`src/rtl/turbo_perm_addr_gen_if.sv`:
```
// Bundle of the sweep request, address-ROM lookup and permuted-address output stream
// that connects turbo_perm_addr_gen to its surroundings.
interface turbo_perm_addr_gen_if #(
   parameter int A_WIDTH = 12
);
   logic               start;
   logic               mode_int_dint;
   logic [A_WIDTH-1:0] blk_len_m1;
   logic [A_WIDTH-1:0] rom_base;
   logic [A_WIDTH-1:0] rom_raddr;
   logic               rom_mode;
   logic [A_WIDTH-1:0] rom_data;
   logic               out_valid;
   logic               out_ready;
   logic [A_WIDTH-1:0] out_seq_addr;
   logic [A_WIDTH-1:0] out_perm_addr;
   logic               out_last;
   logic               busy;
   logic               done;

   modport master (
      input  start, mode_int_dint, blk_len_m1, rom_base, rom_data, out_ready,
      output rom_raddr, rom_mode, out_valid, out_seq_addr, out_perm_addr,
             out_last, busy, done
   );

   modport slave (
      output start, mode_int_dint, blk_len_m1, rom_base, rom_data, out_ready,
      input  rom_raddr, rom_mode, out_valid, out_seq_addr, out_perm_addr,
             out_last, busy, done
   );
endinterface

```
`src/rtl/turbo_perm_addr_gen.sv`:
```
// Sweeps natural index 0..N-1 through the interleaver/deinterleaver address ROM and
// streams each permuted address out through a single valid/ready register stage.
module turbo_perm_addr_gen #(
   parameter int A_WIDTH = 12
) (
   input  logic                   clk,
   input  logic                   n_rst,
   turbo_perm_addr_gen_if.master  bus
);

   typedef enum logic [1:0] {
      IDLE,
      RUN,
      DRAIN
   } state_t;

   state_t             r_state;
   state_t             w_nextState;

   logic [A_WIDTH-1:0] r_cnt;
   logic [A_WIDTH-1:0] r_len;
   logic [A_WIDTH-1:0] r_base;
   logic               r_mode;
   logic               r_valid;
   logic               r_last;
   logic [A_WIDTH-1:0] r_seq;
   logic [A_WIDTH-1:0] r_perm;
   logic               r_done;

   logic               w_loadEn;
   logic               w_atLast;
   logic               w_latch;
   logic               w_load;
   logic               w_advance;
   logic               w_release;

   // The output register may refill in the same cycle its current word is accepted.
   assign w_loadEn = !r_valid || bus.out_ready;
   assign w_atLast = (r_cnt == r_len);

   always_comb begin
      w_nextState = r_state;
      w_latch     = 1'b0;
      w_load      = 1'b0;
      w_advance   = 1'b0;
      w_release   = 1'b0;
      case (r_state)
         IDLE: begin
            if (bus.start) begin
               w_latch     = 1'b1;
               w_nextState = RUN;
            end
         end
         RUN: begin
            if (w_loadEn) begin
               w_load = 1'b1;
               if (w_atLast) begin
                  w_nextState = DRAIN;
               end else begin
                  w_advance = 1'b1;
               end
            end
         end
         DRAIN: begin
            if (r_valid && bus.out_ready) begin
               w_release   = 1'b1;
               w_nextState = IDLE;
            end
         end
         default: w_nextState = IDLE;
      endcase
   end

   always_ff @(posedge clk or negedge n_rst) begin
      if (!n_rst) begin
         r_state <= IDLE;
      end else begin
         r_state <= w_nextState;
      end
   end

   always_ff @(posedge clk or negedge n_rst) begin
      if (!n_rst) begin
         r_cnt   <= '0;
         r_len   <= '0;
         r_base  <= '0;
         r_mode  <= 1'b0;
         r_valid <= 1'b0;
         r_last  <= 1'b0;
         r_seq   <= '0;
         r_perm  <= '0;
         r_done  <= 1'b0;
      end else begin
         r_done <= w_release;
         if (w_latch) begin
            r_mode <= bus.mode_int_dint;
            r_len  <= bus.blk_len_m1;
            r_base <= bus.rom_base;
            r_cnt  <= '0;
         end else if (w_advance) begin
            r_cnt <= r_cnt + 1'b1;
         end
         if (w_load) begin
            r_perm  <= bus.rom_data;
            r_seq   <= r_cnt;
            r_last  <= w_atLast;
            r_valid <= 1'b1;
         end else if (w_release) begin
            r_valid <= 1'b0;
            r_last  <= 1'b0;
         end
      end
   end

   // Table offset plus index wraps inside the ROM space; there is no carry out.
   assign bus.rom_raddr     = r_base + r_cnt;
   assign bus.rom_mode      = r_mode;
   assign bus.out_valid     = r_valid;
   assign bus.out_seq_addr  = r_seq;
   assign bus.out_perm_addr = r_perm;
   assign bus.out_last      = r_last;
   assign bus.busy          = (r_state != IDLE);
   assign bus.done          = r_done;

endmodule

```
`src/flat_wrapper.sv`:
```
// flat-port wrapper written by rule: the top's interface ports become plain ports
module turbo_perm_addr_gen_flat 
#(
   parameter int A_WIDTH = 12
)
  (clk, n_rst, bus_start, bus_mode_int_dint, bus_blk_len_m1, bus_rom_base, bus_rom_data, bus_out_ready, bus_rom_raddr, bus_rom_mode, bus_out_valid, bus_out_seq_addr, bus_out_perm_addr, bus_out_last, bus_busy, bus_done);
  turbo_perm_addr_gen_if #(.A_WIDTH(A_WIDTH)) bus_i ();
  input  logic clk;
  input  logic n_rst;
  input wire logic [$bits(bus_i.start)-1:0] bus_start;
  input wire logic [$bits(bus_i.mode_int_dint)-1:0] bus_mode_int_dint;
  input wire logic [$bits(bus_i.blk_len_m1)-1:0] bus_blk_len_m1;
  input wire logic [$bits(bus_i.rom_base)-1:0] bus_rom_base;
  input wire logic [$bits(bus_i.rom_data)-1:0] bus_rom_data;
  input wire logic [$bits(bus_i.out_ready)-1:0] bus_out_ready;
  output wire logic [$bits(bus_i.rom_raddr)-1:0] bus_rom_raddr;
  output wire logic [$bits(bus_i.rom_mode)-1:0] bus_rom_mode;
  output wire logic [$bits(bus_i.out_valid)-1:0] bus_out_valid;
  output wire logic [$bits(bus_i.out_seq_addr)-1:0] bus_out_seq_addr;
  output wire logic [$bits(bus_i.out_perm_addr)-1:0] bus_out_perm_addr;
  output wire logic [$bits(bus_i.out_last)-1:0] bus_out_last;
  output wire logic [$bits(bus_i.busy)-1:0] bus_busy;
  output wire logic [$bits(bus_i.done)-1:0] bus_done;
  assign bus_i.start = bus_start;
  assign bus_i.mode_int_dint = bus_mode_int_dint;
  assign bus_i.blk_len_m1 = bus_blk_len_m1;
  assign bus_i.rom_base = bus_rom_base;
  assign bus_i.rom_data = bus_rom_data;
  assign bus_i.out_ready = bus_out_ready;
  assign bus_rom_raddr = bus_i.rom_raddr;
  assign bus_rom_mode = bus_i.rom_mode;
  assign bus_out_valid = bus_i.out_valid;
  assign bus_out_seq_addr = bus_i.out_seq_addr;
  assign bus_out_perm_addr = bus_i.out_perm_addr;
  assign bus_out_last = bus_i.out_last;
  assign bus_busy = bus_i.busy;
  assign bus_done = bus_i.done;
  turbo_perm_addr_gen #(.A_WIDTH(A_WIDTH)) u_core (.clk(clk), .n_rst(n_rst), .bus(bus_i));
endmodule
```
`config.mk`:
```
export PLATFORM = ihp-sg13g2
export DESIGN_NAME = turbo_perm_addr_gen_flat
export DESIGN_NICKNAME = d
export VERILOG_FILES = /design/src/rtl/turbo_perm_addr_gen_if.sv /design/src/rtl/turbo_perm_addr_gen.sv /design/src/flat_wrapper.sv
export SDC_FILE = /design/constraint.sdc
export NUM_CORES = 1
export LEC_CHECK = 0
export ABC_AREA = 1
export BUFFER_PORTS_ARGS = -buffer_cell sg13g2_buf_2
export CAP_MARGIN = 20
export CORE_MARGIN = 22
export CORE_UTILIZATION = 55
export CTS_BUF_LIST = sg13g2_buf_4 sg13g2_buf_8
export DETAILED_ROUTE_END_ITERATION = 16
export GPL_TIMING_DRIVEN = 1
export MAX_ROUTING_LAYER = Metal4
export PLACE_DENSITY_LB_ADDON = 0.08
export SYNTH_ARGS = -nofsm -noshare
export SYNTH_HDL_FRONTEND = slang
export SYNTH_SLANG_ARGS = --single-unit
```
`constraint.sdc`:
```
create_clock -name clk -period 1.8 [get_ports clk]
set_clock_uncertainty 0.1 [all_clocks]
set_input_delay 0.18 -clock clk [delete_from_list [all_inputs] [get_ports clk]]
set_output_delay 0.18 -clock clk [all_outputs]
set_load 0.05 [all_outputs]
```
==> flow_summary.toml, run 1 <==
[status]
status = "finished with violations"
violations = "max-fanout violations, negative setup slack"

[die]
initial_utilization_pct = 57.0
ios = 82
die-area_mm2 = 0.0212
core_area_mm2 = 0.00995
die_x_um = 146
die-height_um = 146
fp-row-count = 26
n_tap_cell = 0

[route]
wl_um = 12300
post_drt_wl_per_cell_um = 24.4
wl_metal2_um = 6680
drtIter0Drc = 137
route.metal4.wl_um = 196
detail_route.first_pass.iterations = 4
ant_nets = 0
route.detailed.drc = 0
vias = 2670
viasPerCell = 5.31
wl_metal3_um = 5390

[sta]
rsz0062_at_grt = "yes"
finalCritPeriodShare_pct = 109
final.setup.worst_slack_ns = -0.164
setup_viol_count_final = 5
finalMaxSlewViolations = 0
post-route-min-period_ns = 1.96
maxSlewHeadroom_pct = 88.3
finalHoldViolCount = 0
worst_pin_slew_ns = 0.293
hold_slack_ns = 0.101
clock.fmax_mhz = 509
drv_fanout = 1

[clocking]
clockBufferDepth = 2
root_buffer = "buf_4"
cts_buffers = 17
clk_pin_slew_ns = 0.03
cts_max_level = 4
cts_tree = "done"
cts.sink_count = 66
clk_latency_ns = 0.33

[global_routing]
metal4_usage_pct = 0
grtUsagemetal2_pct = 21.0
grt_busiest_layer = "Metal2"
grt_antenna_before_repair = 0
grtUsageTotal_pct = 11.5
grt_pass1_vias = 2869
grtUsagemetal3_pct = 12.9
grt_overflow_total = 0
grt_max_degree = 17
grt_pass1_wl_um = 19200

[synth]
yosysTopAreaCellShare_pct = 57.0
syn_inst = 306
synth_area_leaders = "dfrbpq_1, mux2_1, nand2_1"
ys_ff_latch = 66
syn_area_mm2 = 0.00567
synth.yosys.warnings = 1
synth.distinct_cells = 21
syn_nets = 347
yosysTopAreaCell = "dfrbpq_1"
avgSynthCellArea_um2 = 18.5
ys_seq_area_share_pct = 57.0

[pwr]
p_leak_nw = 194
peakVddDrop_uv = 17500
power_density_mw_per_mm2 = 856

[cells_and_area]
n_antenna_cell = 0
fin_cells = 503
drive_gt1_share_pct = 26.0
fill_cells = 380
area_growth_pct = 41.4
nNetsFinal = 532

[place]
io_buffers = 81
hpwlAfterDp_um = 8310
routabilityCongestion = 0.668
place_inst = 410

[critical_path]
cp-start-kind = "register"
path_cells = "nand2_2 > o21ai_1 > nand2_1 > nand2_2 > nand2_2 > nand3_1 > nand3_1 > nand3_1 > nand2_2 > nand2_2 > nand3_1 > nand2_2 > nand2_2 > nand2_2 > nand2_2 > buf_8"
worstPathRequired_ns = 1.52
critical_path_buf_inv_count = 1
cp_max_fo = 2
critical_path.top_delay_family = "simple AND/OR/NAND/NOR gates"
crit_slowest_cell = "dfrbpq_2"
cp-end-kind = "primary output"
slowest_delay_ns = 0.19
crit_arrival_ns = 1.68
crit_path_frequent_cell = "nand2_2"
crit_type = "register to primary output"

[min_path]
hold_path_class = "primary input to register"

[run]
drv_cap = 0
power by group:
group	internal [mW]	switching, mW
Clock	0.692	0.428
Combinational	1.24	1.63
Sequential	2.65	0.231
worst register-to-register path, stage by stage (launching register included):
cell	delay, ns
dfrbpq_2	0.19
buf_1	0.16
inv_1	0.09
nor3_2	0.08
inv_1	0.06
nor2_1	0.06
inv_1	0.05
nor2_1	0.06
inv_1	0.06
nor2_2	0.06
nand4_1	0.18
nor3_2	0.15
buf_1	0.10
nor2_1	0.04
nor3_1	0.11
cell usage after synthesis:
| cell | count |
|---|---|
| nand2b_1 | 3 |
| a21oi_1 | 6 |
| xor2_1 | 15 |
| nor2b_1 | 4 |
| dfrbpq_1 | 66 |
| nor3_1 | 11 |
| mux2_1 | 38 |
| and2_1 | 2 |
| inv_1 | 28 |
| nor4_1 | 2 |
| nand2_1 | 44 |
| buf_1 | 6 |
| nor2_2 | 1 |
| nand4_1 | 2 |
| nand2_2 | 9 |
| nor2_1 | 29 |
| o21ai_1 | 14 |
| nor3_2 | 1 |
| xnor2_1 | 10 |
| nand3_1 | 12 |
| inv_2 | 3 |
flip-flops by register name, indices dropped and copies added, names as in the netlist, 2 cells and up:
| name | cells |
|---|---|
| u_core.bus.out_perm_addr | 12 |
| u_core.bus.out_seq_addr | 12 |
| u_core.r_base | 12 |
| u_core.r_cnt | 12 |
| u_core.r_len | 12 |
| u_core.r_state | 2 |
final timing paths:
check | start | to | slack, ns | depth (start not counted)
setup / recovery | u_core.r_cnt[0] | bus_rom_raddr[10] | -0.16 | 16
hold / removal | bus_start | u_core.r_cnt[8] | 0.10 | 4
setup reg to reg | u_core.r_cnt[0] | u_core.r_cnt[10] | 0.13 | 14
hold reg to reg | u_core.bus.out_seq_addr[5] | u_core.bus.out_seq_addr[5] | 0.19 | 2
max in group asynchronous | n_rst | u_core.r_len[11] | 0.72 | 4
min in group asynchronous | n_rst | u_core.r_base[8] | 0.34 | 2
metal layers:
metal	vias to the layer above	part of all wire (%)
Metal1	1431	-
Metal2	1200	54
Metal3	39	44
Metal4	0	1.6
Metal5	-	0
layout make-up:
| class | count | area, um^2 | area share (%) |
|---|---|---|---|
| Clock buffer | 17 | 392 | 4.88 |
| Clock inverter | 14 | 76.2 | 0.950 |
| Inverter | 31 | 176 | 2.19 |
| Multi-Input combinational cell | 203 | 2270 | 28.3 |
| Sequential cell | 66 | 3240 | 40.4 |
| Timing Repair Buffer | 172 | 1870 | 23.3 |
what timing repair did:
item | in CTS | in global routing
gates resized for setup | 22 | 13
setup endpoints to repair | 5 | 9
endpoints found under the hold margin | 41 | 0
hold buffers | 39 | 0
pin swaps | 3 | 7
setup buffers | 25 | 11
per-stage QoR:
step / area [um^2] / power [mW] / setup WS, ns / util (%) / TNS [ns]
2_1_floorplan: 5670 / 4.55 / 0.158 / - / 0
3_3_place_gp: 6580 / 5.20 / 0.124 / 66.1 / 0
3_5_place_dp: 6580 / 5.23 / 0.0744 / 66.1 / 0
4_1_cts: 7980 / 6.82 / -0.154 / 80.2 / -0.793
5_1_grt: 8030 / 7.18 / -0.332 / 80.6 / -1.55
6_report: 8030 / 6.87 / -0.164 / 80.6 / -0.603
logic make-up (layout without fill, tap and decap cells):
logic type | Yosys count | count (layout) | synth area share, %
flops | 66 | 66 | 57.0
buf+inv | 37 | 234 | 3.84
xor+xnor | 25 | 25 | 6.40
compound gates | 20 | 20 | 3.20
simple gates | 120 | 120 | 17.4
mux | 38 | 38 | 12.2
cell usage in the layout (no fill, tap or decap), types with 14 or more instances in the layout:
cell           instances
xor2_1                15
dlygate4sd3_1         39
buf_8                 24
nor2_1                28
mux2_1                38
o21ai_1               14
dfrbpq_1              62
buf_2                 75
nand2_1               37
buf_1                 50
inv_1                 41
nand2_2               16
Note: power is estimated with default switching activity, not from simulation.
==> inputs of run 2 (changes only) <==
--- a/config.mk
+++ b/config.mk
@@ -9,7 +9,7 @@
 export BUFFER_PORTS_ARGS = -buffer_cell sg13g2_buf_2
 export CAP_MARGIN = 20
 export CORE_MARGIN = 22
-export CORE_UTILIZATION = 55
+export CORE_UTILIZATION = 38
 export CTS_BUF_LIST = sg13g2_buf_4 sg13g2_buf_8
 export DETAILED_ROUTE_END_ITERATION = 16
 export GPL_TIMING_DRIVEN = 1
==> run 2 against run 1 <==
The run still ends with max-fanout violations, negative setup slack unresolved. Setup slack improved by 0.016 ns. First-iteration DRC count decreased by 69%. Maximum frequency up 0.83%. Power down 2.2%. Cell count decreased by 2.2%. Critical path depth unchanged. Highest routed layer unchanged. Combinational power decreased by 4%. Register-to-register slack better by 0.07 ns. Wire length down 7.0%.
==> flow_summary.toml, run 2 (synthesis results as in run 1) <==
[status]
status = "finished with violations"
violations = "max-fanout violations, negative setup slack"

[cells_and_area]
area_growth_pct = 39.5
final_cell_mix = "buf_2, dfrbpq_1, inv_1"
n_antenna_cell = 0
fill_cells = 828
nNetsFinal = 521
fin_util_pct = 53.7
layout_commonest_cell = "buf_2"
fin_area_mm2 = 0.00792
fin_cells = 492
drive_gt1_share_pct = 26.0

[sta]
finalCritPeriodShare_pct = 108
setup_viol_count_final = 6
finalMaxSlewViolations = 0
clock.fmax_mhz = 513
final.setup.tns_ns = -0.531
maxSlewHeadroom_pct = 86.9
final.setup.worst_slack_ns = -0.148
drv_fanout = 1
rsz0062_at_grt = "yes"
post-route-min-period_ns = 1.95
worst_pin_slew_ns = 0.327
finalHoldViolCount = 0

[global_routing]
grt_pass1_wl_um = 18000
grt_max_degree = 17
grt_antenna_before_repair = 0
grtUsageTotal_pct = 8.02
grt_overflow_total = 0
grt_pass1_vias = 2780

[pwr]
power_density_mw_per_mm2 = 849
peakVddDrop_uv = 12600
p_leak_nw = 487

[critical_path]
worstReg2RegStart = "u_core.r_cnt[0]"
cp_max_fo = 2
ff2ff_setup_slack_ns = 0.20
crit_path_frequent_cell = "nand2_2"
crit_arrival_ns = 1.67
crit_slowest_cell = "dfrbpq_2"
worstPathRequired_ns = 1.52
cp-start-kind = "register"
r2r_end = "u_core.r_cnt[11]"
cp-end-kind = "primary output"
path_cells = "nand2_2 > o21ai_1 > nand2_1 > nand2_2 > nand2_2 > nand3_1 > nand3_1 > nand3_1 > nand2_2 > nand2_2 > nand3_1 > nand2_2 > nand2_2 > nand2_2 > nand2_2 > buf_8"
r2r_cells = 15
crit_type = "register to primary output"
slowest_delay_ns = 0.19

[clocking]
root_buffer = "buf_4"
cts.sink_count = 66
cts_max_level = 4
cts_tree = "done"
cts_buffers = 17
clockBufferDepth = 2
clk_latency_ns = 0.33
clk_pin_slew_ns = 0.03

[route]
vias = 2530
ant_nets = 0
detail_route.first_pass.iterations = 5
wl_um = 11400
wl_metal2_um = 5850
viasPerCell = 5.14
wl_metal3_um = 5500
route.metal4.wl_um = 50
drtIter0Drc = 42
route.detailed.drc = 0
post_drt_wl_per_cell_um = 23.2

[min_path]
hold_path_class = "register to register"
hold_depth = 2
holdPathEnd = "u_core.bus.out_seq_addr[2]"
hp-start = "u_core.bus.out_seq_addr[2]"

[place]
io_buffers = 81
placed_area_mm2 = 0.00656
routabilityCongestion = 0.663
place_inst = 408
hpwlAfterDp_um = 8730

[die]
fp-row-count = 32
n_tap_cell = 0
die-height_um = 166
core_area_mm2 = 0.0147
die_x_um = 166
die-area_mm2 = 0.0276
ios = 82
initial_utilization_pct = 38.5

[run]
drv_cap = 0
[run 2: area by class of cell]
type	count	area [um^2]	share of cell area, %
clock buffer	17	392	4.95
clock inverter	14	76.2	0.963
inverter	31	174	2.20
multi-input combinational	203	2260	28.5
sequential	66	3240	40.9
timing repair buffer	161	1780	22.4
[run 2: through the flow]
stage	setup slack, ns	power, mW	hold WS [ns]
2_1_floorplan	0.158	4.55	0.177
3_3_place_gp	0.111	5.24	0.177
3_5_place_dp	0.0870	5.25	0.182
4_1_cts	-0.150	6.69	0.193
5_1_grt	-0.306	7.06	0.203
6_report	-0.148	6.72	0.192
[run 2: worst max-delay path by stage]
| stage | start | to | slack (ns) | depth (start not counted) |
|---|---|---|---|---|
| floorplan | u_core.r_cnt[0] | bus_rom_raddr[10] | 0.16 | 15 |
| global placement | u_core.r_base[0] | bus_rom_raddr[10] | 0.11 | 15 |
| detailed placement | u_core.r_base[0] | bus_rom_raddr[11] | 0.09 | 16 |
| CTS | u_core.r_base[0] | bus_rom_raddr[10] | -0.15 | 15 |
| global route | u_core.r_base[0] | bus_rom_raddr[10] | -0.31 | 15 |
| finish | u_core.r_base[0] | bus_rom_raddr[10] | -0.15 | 16 |
[run 2: layer usage]
layer   vias to the layer above  part of all wire (%)  GRT usage, %
Metal2                     1108                    51          13.2
Metal4                        0                  0.44        0.0162
Metal1                     1407                     -             -
Metal5                        -                     0             -
Metal3                       15                    48          10.2
[run 2: worst max-delay path, delay by kind of cell, from the launching register on]
family	cells	cell delay [ns]
simple gates	14	0.93
flops	1	0.19
compound gates	1	0.12
buf+inv	1	0.10
[run 2: what timing repair did]
| item | in CTS | in global routing |
|---|---|---|
| hold endpoints to repair | 45 | 0 |
| endpoints found under the setup margin | 6 | 9 |
| pin swaps | 2 | 2 |
| setup buffers | 12 | 2 |
| hold buffers | 39 | 0 |
| gates resized for setup | 22 | 6 |
[run 2: where the power goes]
group	switching [mW]	internal [mW]
combinational	1.57	1.17
clock	0.431	0.692
sequential	0.206	2.65
total	2.21	4.51
==> inputs of run 3 (changes only) <==
--- a/config.mk
+++ b/config.mk
@@ -9,12 +9,12 @@
 export BUFFER_PORTS_ARGS = -buffer_cell sg13g2_buf_2
 export CAP_MARGIN = 20
 export CORE_MARGIN = 22
-export CORE_UTILIZATION = 38
+export CORE_UTILIZATION = 36
 export CTS_BUF_LIST = sg13g2_buf_4 sg13g2_buf_8
 export DETAILED_ROUTE_END_ITERATION = 16
 export GPL_TIMING_DRIVEN = 1
 export MAX_ROUTING_LAYER = Metal4
-export PLACE_DENSITY_LB_ADDON = 0.08
+export PLACE_DENSITY_LB_ADDON = 0.25
 export SYNTH_ARGS = -nofsm -noshare
 export SYNTH_HDL_FRONTEND = slang
 export SYNTH_SLANG_ARGS = --single-unit
==> run 3 against run 2 <==
The flow still finishes with violations (max-fanout violations, negative setup slack). Largest power group unchanged. Clock-buffer cell count stayed put. Largest cell class unchanged. Wire length increased by 0.31%. Highest routed layer unchanged. Hold slack worse by 0.093 ns.
==> flow_summary.toml, run 3 (synthesis results as in run 1) <==
[status]
status = "finished with violations"
violations = "max-fanout violations, negative setup slack"

[cells_and_area]
final_cell_mix = "buf_2, dfrbpq_1, buf_1"
layout_commonest_cell = "buf_2"
nNetsFinal = 529
area_growth_pct = 40.7
n_antenna_cell = 0
drive_gt1_share_pct = 25.8

[die]
die-height_um = 170
initial_utilization_pct = 36.3
die_x_um = 170
fp-row-count = 33
n_tap_cell = 0
core_area_mm2 = 0.0156
ios = 82
die-area_mm2 = 0.0287

[route]
wl_metal3_um = 4910
drtIter0Drc = 115
detail_route.first_pass.iterations = 4
wl_um = 11400
post_drt_wl_per_cell_um = 22.9
viasPerCell = 4.94
ant_nets = 0
route.metal4.wl_um = 36
route.detailed.drc = 0
wl_metal2_um = 6500
vias = 2472

[min_path]
hold_path_class = "primary input to register"
hp-start = "bus_start"

[global_routing]
metal4_usage_pct = 0
grt_pass1_vias = 2754
grt_pass1_wl_um = 18000
grt_max_degree = 17
grt_busiest_layer = "Metal2"
grt_overflow_total = 0
grtUsagemetal3_pct = 8.68
grtUsagemetal2_pct = 14.9
grtUsageTotal_pct = 7.92
grt_antenna_before_repair = 0

[critical_path]
crit_path_frequent_cell = "nand2_2"
worstReg2RegStart = "u_core.r_cnt[0]"
crit_start = "u_core.r_cnt[2]"
worstPathRequired_ns = 1.52
cp-end-kind = "primary output"
crit_slowest_cell = "dfrbpq_1"
crit_type = "register to primary output"
slowest_delay_ns = 0.23
cp_max_fo = 5
path_cells = "xor2_1 > nand2_1 > nand2_2 > nand2_2 > nand3_1 > nand3_1 > nand3_1 > nand2_2 > nand2_2 > nand3_1 > nand2_2 > nand3_1 > nand2_2 > buf_8"
crit_arrival_ns = 1.66
cp-start-kind = "register"

[sta]
finalMaxSlewViolations = 0
worst_pin_slew_ns = 0.309
final.setup.worst_slack_ns = -0.137
hold_slack_ns = 0.0992
finalHoldViolCount = 0
setup_viol_count_final = 6
drv_fanout = 1
post-route-min-period_ns = 1.94
maxSlewHeadroom_pct = 87.7
clock.fmax_mhz = 516
finalCritPeriodShare_pct = 108
rsz0062_at_grt = "yes"

[pwr]
peakVddDrop_uv = 9230
p_leak_nw = 537
power_density_mw_per_mm2 = 846

[clocking]
clk_latency_ns = 0.33
clk_pin_slew_ns = 0.03
root_buffer = "buf_4"
cts_tree = "done"
cts.sink_count = 66
cts_buffers = 17
clockBufferDepth = 2
cts_max_level = 4

[place]
io_buffers = 81
place_ws_ns = 0.0875
routabilityCongestion = 0.648
hpwlAfterDp_um = 8730

[run]
drv_cap = 0
run 3: through the flow:
| stage | instances | util [%] | total power [mW] | instance area, um^2 | setup TNS, ns |
|---|---|---|---|---|---|
| detailed placement | 409 | 42.1 | 5.26 | 6580 | 0 |
| global placement | 409 | 42.1 | 5.24 | 6580 | 0 |
| CTS | 495 | 50.6 | 6.71 | 7910 | -0.827 |
| finish | 500 | 51.1 | 6.76 | 7980 | -0.573 |
| global route | 500 | 51.1 | 7.10 | 7980 | -1.84 |
| floorplan | 306 | - | 4.55 | 5670 | 0 |
run 3: area by class of cell:
| type | instances | area (um^2) |
|---|---|---|
| Clock inverter | 14 | 76.2 |
| Inverter | 31 | 174 |
| Multi-Input combinational cell | 203 | 2260 |
| Timing Repair Buffer | 169 | 1840 |
| Fill cell | 901 | 7650 |
| Clock buffer | 17 | 392 |
| Sequential cell | 66 | 3240 |
run 3: repair_timing:
action / CTS / global route
hold buffers: 39 / 0
endpoints found under the hold margin: 45 / 0
pin swaps: 4 / 6
resized for setup: 20 / 8
setup endpoints to repair: 6 / 7
setup buffers: 17 / 5
run 3: final timing paths:
check,endpoint,slack [ns],depth (start not counted)
max,bus_rom_raddr[10],-0.14,14
min in group asynchronous,u_core.r_base[1],0.36,2
min,u_core.r_state[0],0.1,3
max reg2reg,u_core.r_cnt[11],0.21,15
min reg2reg,u_core.bus.out_seq_addr[4],0.19,2
max in group asynchronous,u_core.r_cnt[7],0.73,4
run 3: layer usage:
layer | share of wire (%) | vias up
Metal1 | - | 1425
Metal2 | 57 | 1039
Metal3 | 43 | 8
Metal4 | 0.31 | 0
Metal5 | 0 | -
run 3: where the power goes:
group | internal, mW | total [mW] | switching [mW]
logic | 1.19 | 2.77 | 1.57
registers | 2.65 | 2.87 | 0.215
clock network | 0.692 | 1.12 | 0.431
total | 4.54 | 6.76 | 2.22
run 3: critical path: cells and delay by family, from the launching register on:
| family | cells | cell delay (ns) |
|---|---|---|
| xor+xnor | 1 | 0.15 |
| flops | 1 | 0.23 |
| buf+inv | 1 | 0.09 |
| simple gates | 12 | 0.85 |
